$ cat src/rtl/fifo_param_if.sv
// Handshake/data bundle between a producer/consumer and fifo_param.
// The master modport is the user side; the slave modport is the FIFO itself.
interface fifo_param_if #(
  parameter int WIDTH = 32,
  parameter int DEPTH = 8
);
  localparam int CW = $clog2(DEPTH) + 1;

  logic             wr;
  logic             rd;
  logic [WIDTH-1:0] data_in;
  logic             clear_err;
  logic [WIDTH-1:0] data_out;
  logic             full;
  logic             empty;
  logic             almost_full;
  logic             almost_empty;
  logic [CW-1:0]    count;
  logic             overflow;
  logic             underflow;

  modport master (
    output wr, rd, data_in, clear_err,
    input  data_out, full, empty, almost_full, almost_empty, count,
           overflow, underflow
  );

  modport slave (
    input  wr, rd, data_in, clear_err,
    output data_out, full, empty, almost_full, almost_empty, count,
           overflow, underflow
  );
endinterface

$ cat src/rtl/fifo_param.sv
// Synchronous first-word-fall-through FIFO with occupancy count, programmable
// almost-full/almost-empty thresholds and sticky overflow/underflow flags.
module fifo_param #(
  parameter int WIDTH         = 32,
  parameter int DEPTH         = 8,
  parameter int AFULL_THRESH  = DEPTH - 1,
  parameter int AEMPTY_THRESH = 1
) (
  input  logic        clock,
  input  logic        reset,
  fifo_param_if.slave bus
);
  localparam int AW = $clog2(DEPTH);
  localparam int PW = AW + 1;
  localparam logic [PW-1:0] AFULL_C  = PW'(AFULL_THRESH);
  localparam logic [PW-1:0] AEMPTY_C = PW'(AEMPTY_THRESH);

  logic [WIDTH-1:0] mem_q [DEPTH];
  logic [PW-1:0]    wr_ptr_q, wr_ptr_d;
  logic [PW-1:0]    rd_ptr_q, rd_ptr_d;
  logic             overflow_q, overflow_d;
  logic             underflow_q, underflow_d;

  logic             full_w, empty_w;
  logic [PW-1:0]    count_w;
  logic             wr_accept, rd_accept;

  // Wrap bit distinguishes full from empty when the index bits match.
  assign empty_w = (wr_ptr_q == rd_ptr_q);
  assign full_w  = (wr_ptr_q[AW-1:0] == rd_ptr_q[AW-1:0]) &&
                   (wr_ptr_q[AW] != rd_ptr_q[AW]);
  assign count_w = wr_ptr_q - rd_ptr_q;

  // A read in the same cycle frees a slot, so a full FIFO still accepts wr&rd.
  assign rd_accept = bus.rd && !empty_w;
  assign wr_accept = bus.wr && (!full_w || bus.rd);

  always_comb begin
    // NOTE: every variable gets a default before any branch so no latch is inferred.
    wr_ptr_d    = wr_ptr_q;
    rd_ptr_d    = rd_ptr_q;
    overflow_d  = overflow_q && !bus.clear_err;
    underflow_d = underflow_q && !bus.clear_err;

    if (wr_accept) wr_ptr_d = wr_ptr_q + PW'(1);
    if (rd_accept) rd_ptr_d = rd_ptr_q + PW'(1);

    // New error events override a same-cycle clear.
    if (bus.wr && full_w && !bus.rd) overflow_d  = 1'b1;
    if (bus.rd && empty_w)           underflow_d = 1'b1;
  end

  always_ff @(posedge clock) begin
    // NOTE: state registers use non-blocking assignments so all flops update together.
    if (reset) begin
      wr_ptr_q    <= '0;
      rd_ptr_q    <= '0;
      overflow_q  <= 1'b0;
      underflow_q <= 1'b0;
    end else begin
      wr_ptr_q    <= wr_ptr_d;
      rd_ptr_q    <= rd_ptr_d;
      overflow_q  <= overflow_d;
      underflow_q <= underflow_d;
    end
  end

  // NOTE: storage has no reset; the pointers alone define which entries are valid.
  always_ff @(posedge clock) begin
    if (!reset && wr_accept) mem_q[wr_ptr_q[AW-1:0]] <= bus.data_in;
  end

  assign bus.data_out     = empty_w ? '0 : mem_q[rd_ptr_q[AW-1:0]];
  assign bus.full         = full_w;
  assign bus.empty        = empty_w;
  assign bus.count        = count_w;
  assign bus.almost_full  = (count_w >= AFULL_C);
  assign bus.almost_empty = (count_w <= AEMPTY_C);
  assign bus.overflow     = overflow_q;
  assign bus.underflow    = underflow_q;
endmodule

$ cat src/flat_wrapper.sv
// flat-port wrapper written by rule: the top's interface ports become plain ports
module fifo_param_flat 
#(
  parameter int WIDTH         = 32,
  parameter int DEPTH         = 8,
  parameter int AFULL_THRESH  = DEPTH - 1,
  parameter int AEMPTY_THRESH = 1
)
  (clock, reset, bus_wr, bus_rd, bus_data_in, bus_clear_err, bus_data_out, bus_full, bus_empty, bus_almost_full, bus_almost_empty, bus_count, bus_overflow, bus_underflow);
  fifo_param_if #(.WIDTH(WIDTH), .DEPTH(DEPTH)) bus_i ();
  input  logic clock;
  input  logic reset;
  input wire logic [$bits(bus_i.wr)-1:0] bus_wr;
  input wire logic [$bits(bus_i.rd)-1:0] bus_rd;
  input wire logic [$bits(bus_i.data_in)-1:0] bus_data_in;
  input wire logic [$bits(bus_i.clear_err)-1:0] bus_clear_err;
  output wire logic [$bits(bus_i.data_out)-1:0] bus_data_out;
  output wire logic [$bits(bus_i.full)-1:0] bus_full;
  output wire logic [$bits(bus_i.empty)-1:0] bus_empty;
  output wire logic [$bits(bus_i.almost_full)-1:0] bus_almost_full;
  output wire logic [$bits(bus_i.almost_empty)-1:0] bus_almost_empty;
  output wire logic [$bits(bus_i.count)-1:0] bus_count;
  output wire logic [$bits(bus_i.overflow)-1:0] bus_overflow;
  output wire logic [$bits(bus_i.underflow)-1:0] bus_underflow;
  assign bus_i.wr = bus_wr;
  assign bus_i.rd = bus_rd;
  assign bus_i.data_in = bus_data_in;
  assign bus_i.clear_err = bus_clear_err;
  assign bus_data_out = bus_i.data_out;
  assign bus_full = bus_i.full;
  assign bus_empty = bus_i.empty;
  assign bus_almost_full = bus_i.almost_full;
  assign bus_almost_empty = bus_i.almost_empty;
  assign bus_count = bus_i.count;
  assign bus_overflow = bus_i.overflow;
  assign bus_underflow = bus_i.underflow;
  fifo_param #(.WIDTH(WIDTH), .DEPTH(DEPTH), .AFULL_THRESH(AFULL_THRESH), .AEMPTY_THRESH(AEMPTY_THRESH)) u_core (.clock(clock), .reset(reset), .bus(bus_i));
endmodule
$ cat config.mk
export PLATFORM = ihp-sg13g2
export DESIGN_NAME = fifo_param_flat
export DESIGN_NICKNAME = d
export VERILOG_FILES = /design/src/rtl/fifo_param_if.sv /design/src/rtl/fifo_param.sv /design/src/flat_wrapper.sv
export SDC_FILE = /design/constraint.sdc
export NUM_CORES = 1
export LEC_CHECK = 0
export ABC_AREA = 1
export BUFFER_PORTS_ARGS = -buffer_cell sg13g2_buf_4
export CORE_UTILIZATION = 35
export CTS_BUF_LIST = sg13g2_buf_2 sg13g2_buf_4 sg13g2_buf_8
export DETAILED_ROUTE_END_ITERATION = 16
export HOLD_SLACK_MARGIN = 0.06
export PLACE_DENSITY_LB_ADDON = 0.05
export SYNTH_ARGS = -nofsm -noshare
export SYNTH_HDL_FRONTEND = slang
export SYNTH_SLANG_ARGS = --single-unit
$ cat constraint.sdc
create_clock -name clock -period 1.5 [get_ports clock]
set_clock_uncertainty 0.15 [all_clocks]
set_input_delay 0 -clock clock [delete_from_list [all_inputs] [get_ports clock]]
set_output_delay 0 -clock clock [all_outputs]
set_load 0.01 [all_outputs]
==> metrics, run 1 <==
Final Max Slew Viols=0; RSZ-0062 raised after global routing=yes; hpwl dp=46100 microns; NumNets Final=2342; Die H=313 microns; Leak Pwr=2810 nW; Top Layer Used=Metal4; Worst Setup End Kind=output port; I/O pin count=79; # fillers=4690; status=finished with violations; Root Driver=buf_8; sequential power share=0.594; GRT Total Usage=0.0828; internal power=15.5 mW; hold endpoint=u_core.mem_q[3][8]; number of well taps=0; Metal4 routed WL=643 microns; CTS H-tree lvls=3; worst flop-to-flop path startpoint=u_core.wr_ptr_q[2]; Reg2Reg Depth=11; Synth-to-Final Area Change=30.7%; Detailed Routing Iterations Pass 1=4; Metal3 Wirelength=27700 microns; Iteration-0 DRC Markers=477; CTS max path bufs=3; TritonCTS clock tree=built; DRC=0; Core Rows=73; Worst IR Drop VDD=0.00886 V; part of the power in the clock network=0.224; port bufs=78; Final ANT Viol Nets=0; Clock Sinks=269; total CTS buffers=43; Tmin final=1.61 ns; switching part of the total=0.214; multi-input logic area=11000 sq um; CORE AREA=76600 sq um; ANT cells=0; Worst-Margin Slew=0.335 ns; Psw=4.22 mW; synth warn=1; final worst-path cycle share=1.07; Worst EP required=1.35 ns; Comb pwr share=0.183; vias in the first global route=13.1k; wl on Metal2=33900 microns; Setup WS post-layout=-0.111 ns; number of max-fanout violations in the final report=0; setup tns final=-17.42 ns; worst flop-to-flop path endpoint=u_core.mem_q[5][27]; Syn Area/Cell=15.6 sq um; worst min path class=in2reg; Hold Path Depth=4; Startpoint Class=flip-flop; critical path class=reg2out; worst-skew pair later-pin latency=0.30 ns; Gate Count Post-Synth=1732; max-cap violations=0; final hold violation count=0; Seq/Total Area, Yosys=0.487; global placement routability congestion=0.469; initial core utilization=0.353; detailed-route via count=12.5k; register area=13200 sq um; Via density=5.42; Cell Area, Synth=27000 sq um; pre-CTS setup slack=-0.0630 ns; first-pass GRT wire length=94100 microns; violated checks=negative setup slack; Max Clk Rate=621 MHz; fraction of layout cells with a size suffix above 1=0.226; Yosys reg bits=269; CP max FO=8; Slew Limit Headroom=0.866; grt ovf=0; Worst R2R Setup Slack=-0.10 ns; Cell variety after synth=26; Die ar.=97900 sq um; antenna violations before repair=0; hold path startpoint=bus_data_in[8]; PD cells=557 nW/um^2; largest net degree at the start of global routing=9; Clock Pin Slew Worst Setup and Hold Paths=0.03 ns; routed wire length=62200 microns; Chip Width=313 microns; DR WL/cell=26.9 microns; CP Data Arrival Time=1.46 ns; Setup violations, final=278
## cells in the mapped netlist (all sizes together)
cell type	instances	area share
a21oi	103	0.035
a22oi	33	0.013
and2	1	0.00034
buf	178	0.11
dfrbpq	269	0.49
inv	83	0.017
mux2	32	0.021
nand2	535	0.15
nand2b	32	0.011
nand3	261	0.088
nand4	8	0.0032
nor2	46	0.013
nor2b	2	0.00067
nor3	7	0.0032
o21ai	130	0.044
tiehi	1	0.00027
xnor2	9	0.0048
xor2	2	0.0011
## cell type report
class                      count  share of cell area
sequential                   269               0.373
multi-input combinational   1201               0.312
timing repair buffer         438               0.213
tie                          269              0.0553
clock buffer                  49              0.0327
inverter                      83              0.0135
clock inverter                 2            0.000360
## critical path, cell delays in order (launching register included)
cell and delay [ns]:
dfrbpq_2 0.20, xnor2_1 0.11, nand3_1 0.15, buf_2 0.12, nor2_2 0.09, inv_4 0.07, buf_16 0.09, buf_8 0.07
o21ai_1 0.06, a21oi_2 0.07, buf_8 0.10
## how the worst max path moves through the flow
stage,start,endpoint,slack [ns]
floorplan,u_core.rd_ptr_q[1],u_core.mem_q[7][10],0.18
global placement,u_core.wr_ptr_q[0],u_core.mem_q[1][9],-0.07
detailed placement,u_core.wr_ptr_q[0],u_core.mem_q[1][9],-0.06
CTS,u_core.wr_ptr_q[2],bus_data_out[17],-0.13
global route,u_core.wr_ptr_q[2],bus_data_out[14],-0.23
finish,u_core.wr_ptr_q[2],bus_data_out[17],-0.11
## sequential cells by signal (all words and copies together) (netlist names), named ones only
name / flops
u_core.mem_q: 256
u_core.wr_ptr_q: 4
u_core.bus.underflow: 1
u_core.rd_ptr_q: 4
u_core.bus.overflow: 1
## per-stage QoR
| stage | area, sq um | util | total power [mW] | std cells | hold WS, ns |
|---|---|---|---|---|---|
| final | 35300 | 0.461 | 19.7 | 2311 | 0.116 |
| after global routing | 35300 | 0.461 | 20.6 | 2311 | 0.0863 |
| after CTS | 34000 | 0.444 | 19.7 | 2294 | 0.0874 |
| after detailed placement | 30400 | 0.397 | 14.8 | 2172 | 0.0305 |
| after global placement | 30400 | 0.397 | 14.8 | 2172 | 0.0305 |
| after floorplan | 29000 | - | 13.7 | 2000 | -0.0264 |
## metal layers
metal	track usage	up-vias
Metal1	-	6774
Metal2	0.201	5635
Metal3	0.136	124
Metal4	0.000303	0
Metal5	0	-
## power groups by stage
stage | Combinational (mW) | Sequential (mW) | Clock (mW)
2_1_floorplan | 2.05 | 11.6 | 0
3_3_place_gp | 3.06 | 11.7 | 0
3_5_place_dp | 3.07 | 11.7 | 0
4_1_cts | 3.53 | 11.7 | 4.50
5_1_grt | 3.99 | 11.8 | 4.79
6_report | 3.60 | 11.7 | 4.41
## layout by cell type (no fill, tap or decap), types with 38 or more instances in the layout
| cell | Yosys | routed |
|---|---|---|
| buf_4 | 39 | 98 |
| tiehi | 1 | 269 |
| o21ai_1 | 130 | 130 |
| nand3_1 | 261 | 261 |
| buf_1 | 50 | 124 |
| buf_8 | 75 | 132 |
| a21oi_1 | 103 | 82 |
| nand2_1 | 491 | 380 |
| buf_2 | 11 | 46 |
| dfrbpq_1 | 269 | 266 |
| nor2_1 | 42 | 40 |
| nand2_2 | 44 | 155 |
| inv_1 | 82 | 79 |
| buf_16 | 3 | 49 |
| dlygate4sd3_1 | 0 | 38 |
## timing repair
action,in CTS,in global routing
setup buffers,36,22
gates resized for setup,246,107
hold endpoints to repair,269,0
pin swaps,45,22
hold buffers,38,0
endpoints found under the setup margin,153,302
## cells by family after synthesis
kind of cell    share of synthesized area
flops                               0.487
simple gates                        0.268
xor+xnor                          0.00591
mux                                0.0215
buf+inv                             0.125
other cells                      0.000268
compound gates                     0.0914
Power figures use the tool's default switching activity.
==> run 2: changes to the inputs <==
- CORE_UTILIZATION: 35 -> 62
==> run 2 against run 1 <==
Effect of this change:
- fmax decreased by 7.8%
- clock power decreased by 3%
- via count increased by 7.4%
- sequential share of layout area increased by 0.49 points
- highest routed layer is now Metal5
- hold slack got worse by 0.0083 ns
- clock-buffer cell count unchanged
- the run still ends with negative setup slack unresolved
- combinational power decreased by 1%
- global-route usage increased by 3.4 points
- core utilization increased by 36 points
- sequential power about the same
- largest cell class unchanged
==> metrics, run 2 (synthesis gave the netlist of run 1 again) <==
CTS H-tree lvls=3 (unchanged); routed wire length=57800 microns (was 62200 microns); Clock Pin Slew Worst Setup and Hold Paths=0.03 ns (about the same); CP delay by family, top=buffers and inverters (unchanged); Leak Pwr=789 nW (was 2810 nW); Worst EP required=1.35 ns (about the same); Setup WS post-layout=-0.248 ns (was -0.111 ns); number of max-fanout violations in the final report=0 (unchanged); hpwl dp=39200 microns (was 46100 microns); first-pass GRT wire length=83200 microns (was 94100 microns); NumNets Final=2363 (was 2342); Via density=5.77 (was 5.42); final worst-path cycle share=1.17 (was 1.07); CP Data Arrival Time=1.60 ns (was 1.46 ns); worst flop-to-flop path endpoint=u_core.mem_q[5][7] (was u_core.mem_q[5][27]); Chip Width=244 microns (was 313 microns); violated checks=negative setup slack (unchanged); CORE AREA=42500 sq um (was 76600 sq um); Startpoint Class=flip-flop (unchanged); Slew Limit Headroom=0.887 (was 0.866); Core Rows=54 (was 73); hold path startpoint=reset (was bus_data_in[8]); Max Clk Rate=572 MHz (was 621 MHz); status=finished with violations (unchanged); DR WL/cell=24.8 microns (was 26.9 microns); CP max FO=6 (was 8); Crit-path slowest cell=dfrbpq_1 (was dfrbpq_2); DRC=0 (unchanged); Root Driver=buf_8 (unchanged); number of well taps=0 (unchanged); Die ar.=59400 sq um (was 97900 sq um); Worst IR Drop VDD=0.0136 V (was 0.00886 V); vias in the first global route=12.9k (was 13.1k); RSZ-0062 raised after global routing=yes (unchanged); max incr delay on CP=0.19 ns (was 0.20 ns); commonest cells after routing, fill and taps aside=462 x nand2_1, 269 x tiehi, 265 x dfrbpq_1 (was 380 x nand2_1, 269 x tiehi, 266 x dfrbpq_1); grt ovf=0 (unchanged); antenna violations before repair=0 (unchanged); total CTS buffers=43 (unchanged); Worst Setup End Kind=output port (unchanged); Die H=244 microns (was 313 microns); most common cell after layout, fill and taps aside=nand2_1 (unchanged); Final ANT Viol Nets=0 (unchanged); CTS max path bufs=3 (unchanged); Min Hold Slack=0.108 ns (was 0.116 ns); worst min path class=in2reg (unchanged); Detailed Routing Iterations Pass 1=4 (unchanged); critical path class=reg2out (unchanged); fraction of layout cells with a size suffix above 1=0.187 (was 0.226); port bufs=78 (unchanged); ANT cells=0 (unchanged); global placement routability congestion=0.484 (was 0.469); largest net degree at the start of global routing=9 (unchanged); GRT Total Usage=0.117 (was 0.0828); Setup violations, final=278 (unchanged); Synth-to-Final Area Change=29.0% (was 30.7%); worst-skew pair later-pin latency=0.29 ns (was 0.30 ns); hold endpoint=u_core.rd_ptr_q[0] (was u_core.mem_q[3][8]); Power Total=19.5 mW (was 19.7 mW); worst flop-to-flop path startpoint=u_core.rd_ptr_q[0] (was u_core.wr_ptr_q[2]); Clock Sinks=269 (unchanged); max reg flops=256 (unchanged); Most common cell on crit path=buf_2 (was buf_8); Buf/Inv on CP=6 (was 5); CP cell instances=xnor2_1, buf_2, nand3_1, buf_2, nor2_2, inv_4, buf_1, buf_8, o21ai_1, a21oi_2, buf_4 (was xnor2_1, nand3_1, buf_2, nor2_2, inv_4, buf_16, buf_8, o21ai_1, a21oi_2, buf_8); Worst-Margin Slew=0.283 ns (was 0.335 ns); Tmin final=1.75 ns (was 1.61 ns); detailed-route via count=13.5k (was 12.5k); # fillers=1605 (was 4690); final hold violation count=0 (unchanged); Final Max Slew Viols=0 (unchanged); Hold Path Depth=3 (was 4); I/O pin count=79 (unchanged); initial core utilization=0.636 (was 0.353); max-cap violations=0 (unchanged); TritonCTS clock tree=built (unchanged); Iteration-0 DRC Markers=884 (was 477); Worst R2R Setup Slack=-0.09 ns (was -0.10 ns); PD cells=559 nW/um^2 (was 557 nW/um^2); Reg2Reg Depth=12 (was 11)
## run 2: how the worst max path moves through the flow
stage	from	endpoint	slack, ns	cells past startpoint
finish	u_core.rd_ptr_q[0]	bus_data_out[0]	-0.25	11
global placement	u_core.wr_ptr_q[0]	u_core.mem_q[2][16]	-0.16	8
global route	u_core.rd_ptr_q[0]	bus_data_out[6]	-0.37	11
floorplan	u_core.rd_ptr_q[1]	u_core.mem_q[7][10]	0.18	9
detailed placement	u_core.wr_ptr_q[1]	u_core.mem_q[2][16]	-0.17	8
CTS	u_core.wr_ptr_q[1]	bus_data_out[6]	-0.17	11
## run 2: where the power goes
part	switching (mW)	total, mW	internal, mW
clock network	1.85	4.26	2.41
logic	1.82	3.55	1.72
registers	0.414	11.7	11.3
total	4.09	19.5	15.4
## run 2: layout make-up
type | instances | area [sq um] | area share
Inverter | 83 | 474 | 0.0136
Tie cell | 269 | 1950 | 0.0560
Timing Repair Buffer | 459 | 7380 | 0.212
Clock inverter | 2 | 12.7 | 0.000364
Multi-Input combinational cell | 1201 | 10700 | 0.307
Clock buffer | 49 | 1160 | 0.0331
Sequential cell | 269 | 13200 | 0.378
## run 2: stage by stage
step	std cells	utilization	area, sq um	setup TNS, ns	setup slack, ns
after floorplan	2000	-	29000	0	0.178
after global placement	2159	0.699	29700	-4.84	-0.157
after detailed placement	2161	0.699	29700	-7.60	-0.173
after CTS	2264	0.753	32000	-4.37	-0.172
after global routing	2332	0.820	34900	-44.46	-0.366
final	2332	0.820	34900	-15.70	-0.248
## run 2: what timing repair did
item | CTS | global route
endpoints found under the hold margin | 269 | 0
setup buffers | 16 | 76
hold buffers | 36 | 0
resized for setup | 85 | 245
pin swaps | 10 | 47
setup endpoints to repair | 167 | 288
## run 2: tightest hold or removal path, delay by kind of cell
family	cells	cell delay, ns
buf+inv	2	0.47
simple gates	1	0.05
## run 2: layer usage
metal	routed length, microns	global-route usage	up-vias
Metal1	-	-	6803
Metal2	29800	0.284	6097
Metal3	24600	0.192	558
Metal4	3310	0.000806	4
Metal5	18	0	-
==> run 3: changes to the inputs <==
- CELL_PAD_IN_SITES_DETAIL_PLACEMENT: unset -> 1
- CELL_PAD_IN_SITES_GLOBAL_PLACEMENT: unset -> 1
- CORE_UTILIZATION: 62 -> 50
- GPL_ROUTABILITY_DRIVEN: unset -> 0
==> run 3 against run 2 <==
Effect of this change:
- the flow still finishes with violations (negative setup slack)
- sequential share of layout area is 1.6 points lower
- worst setup slack better by 0.021 ns
- register-to-register slack worse by 0.12 ns
- sequential power hardly changed
- critical endpoint unchanged
==> metrics, run 3 (synthesis gave the netlist of run 1 again) <==
Die ar.=71600 sq um (was 59400 sq um); Tmin final=1.73 ns (was 1.75 ns); Synth-to-Final Area Change=34.8% (was 29.0%); Leak Pwr=1120 nW (was 789 nW); RSZ-0062 raised after global routing=yes (unchanged); worst flop-to-flop path startpoint=u_core.rd_ptr_q[3] (was u_core.rd_ptr_q[0]); CP cell instances=inv_4, buf_8, buf_2, buf_2, o21ai_1, o21ai_1, o21ai_1, a21oi_2, buf_4 (was xnor2_1, buf_2, nand3_1, buf_2, nor2_2, inv_4, buf_1, buf_8, o21ai_1, a21oi_2, buf_4); worst min path class=in2reg (unchanged); violated checks=negative setup slack (unchanged); DRC=0 (unchanged); max incr delay on CP=0.27 ns (was 0.19 ns); Setup violations, final=293 (was 278); detailed-route via count=14.0k (was 13.5k); Hold Path Depth=3 (unchanged); Worst EP required=1.35 ns (about the same); CORE AREA=53500 sq um (was 42500 sq um); number of max-fanout violations in the final report=0 (unchanged); Iteration-0 DRC Markers=843 (was 884); Slew Limit Headroom=0.899 (was 0.887); Max Clk Rate=579 MHz (was 572 MHz); CTS max path bufs=3 (unchanged); Core Rows=61 (was 54); Final Util=0.682 (was 0.820); Min Hold Slack=0.103 ns (was 0.108 ns); Startpoint Class=flip-flop (unchanged); total CTS buffers=43 (unchanged); hpwl dp=45800 microns (was 39200 microns); Power Total=20.2 mW (was 19.5 mW); commonest cells after routing, fill and taps aside=378 x nand2_2, 269 x tiehi, 264 x dfrbpq_1 (was 462 x nand2_1, 269 x tiehi, 265 x dfrbpq_1); I/O pin count=79 (unchanged); grt ovf=0 (unchanged); Worst-Margin Slew=0.254 ns (was 0.283 ns); Clock Pin Slew Worst Setup and Hold Paths=0.04 ns (was 0.03 ns); NumNets Final=2345 (was 2363); worst flop-to-flop path endpoint=u_core.mem_q[3][6] (was u_core.mem_q[5][7]); ANT cells=0 (unchanged); initial core utilization=0.506 (was 0.636); GRT Total Usage=0.115 (was 0.117); worst-skew pair later-pin latency=0.30 ns (was 0.29 ns); Worst Setup End Kind=output port (unchanged); Setup WS post-layout=-0.227 ns (was -0.248 ns); Die H=268 microns (was 244 microns); PD cells=555 nW/um^2 (was 559 nW/um^2); Detailed Routing Iterations Pass 1=5 (was 4); vias in the first global route=13.8k (was 12.9k); Via density=6.05 (was 5.77); max reg flops=256 (unchanged); most common cell after layout, fill and taps aside=nand2_2 (was nand2_1); CTS H-tree lvls=3 (unchanged); TritonCTS clock tree=built (unchanged); final hold violation count=0 (unchanged); hold path startpoint=reset (unchanged); largest net degree at the start of global routing=9 (unchanged); Final Max Slew Viols=0 (unchanged); fraction of layout cells with a size suffix above 1=0.331 (was 0.187); Reg2Reg Depth=12 (unchanged); Clock Sinks=269 (unchanged); first-pass GRT wire length=98400 microns (was 83200 microns); critical path class=reg2out (unchanged); Final ANT Viol Nets=0 (unchanged); port bufs=78 (unchanged); status=finished with violations (unchanged); setup tns final=-32.50 ns (was -15.70 ns); DR WL/cell=31.9 microns (was 24.8 microns); Crit-path slowest cell=dfrbpq_2 (was dfrbpq_1); hold endpoint=u_core.rd_ptr_q[3] (was u_core.rd_ptr_q[0]); Most common cell on crit path=o21ai_1 (was buf_2); CP Data Arrival Time=1.58 ns (was 1.60 ns); antenna violations before repair=0 (unchanged); number of well taps=0 (unchanged); max-cap violations=0 (unchanged); Chip Width=268 microns (was 244 microns); Worst IR Drop VDD=0.0123 V (was 0.0136 V); final worst-path cycle share=1.15 (was 1.17); Root Driver=buf_8 (unchanged); Worst R2R Setup Slack=-0.21 ns (was -0.09 ns); CP max FO=8 (was 6); routed wire length=73800 microns (was 57800 microns)
-- run 3: timing repair --
action / 4_1_cts / 5_1_grt
hold endpoints to repair: 269 / 0
hold buffers: 36 / 0
setup buffers: 34 / 52
endpoints found under the setup margin: 209 / 298
pin swaps: 20 / 68
gates resized for setup: 168 / 490
-- run 3: power breakdown --
part,internal (mW),switching (mW),total [mW]
clock network,2.46,2.04,4.50
logic,1.88,2.08,3.96
registers,11.3,0.529,11.8
-- run 3: worst max-delay path by stage --
stage | endpoint | slack [ns]
6_report | bus_data_out[0] | -0.23
5_1_grt | bus_data_out[0] | -0.33
4_1_cts | bus_data_out[10] | -0.09
3_5_place_dp | u_core.mem_q[0][10] | -0.35
3_3_place_gp | bus_data_out[5] | -0.009
2_1_floorplan | u_core.mem_q[7][10] | 0.18
-- run 3: final cells by class --
cell class,instances,area [sq um]
fill,3320,17000
sequential,269,13200
multi-input combinational,1201,11800
timing repair buffer,441,7850
tie,269,1950
clock buffer,50,1180
inverter,83,483
-- run 3: per-layer routing --
layer / routed length (microns) / track usage / up-vias
Metal5: 19 / 0 / -
Metal4: 3350 / 0.00114 / 5
Metal3: 29000 / 0.177 / 466
Metal2: 41400 / 0.295 / 6759
Metal1: - / - / 6775
-- run 3: per-stage QoR --
step | cells | setup WS [ns] | cell area, sq um
after floorplan | 2000 | 0.178 | 29000
after global placement | 2149 | -0.00941 | 30000
after detailed placement | 2151 | -0.354 | 30000
after CTS | 2267 | -0.0919 | 33100
after global routing | 2313 | -0.326 | 36500
final | 2313 | -0.227 | 36500
-- run 3: worst max-delay path, delay by kind of cell, from the launching register on --
family / cells / cell delay [ns]
buf+inv: 5 / 0.44
compound gates: 4 / 0.56
flops: 1 / 0.27
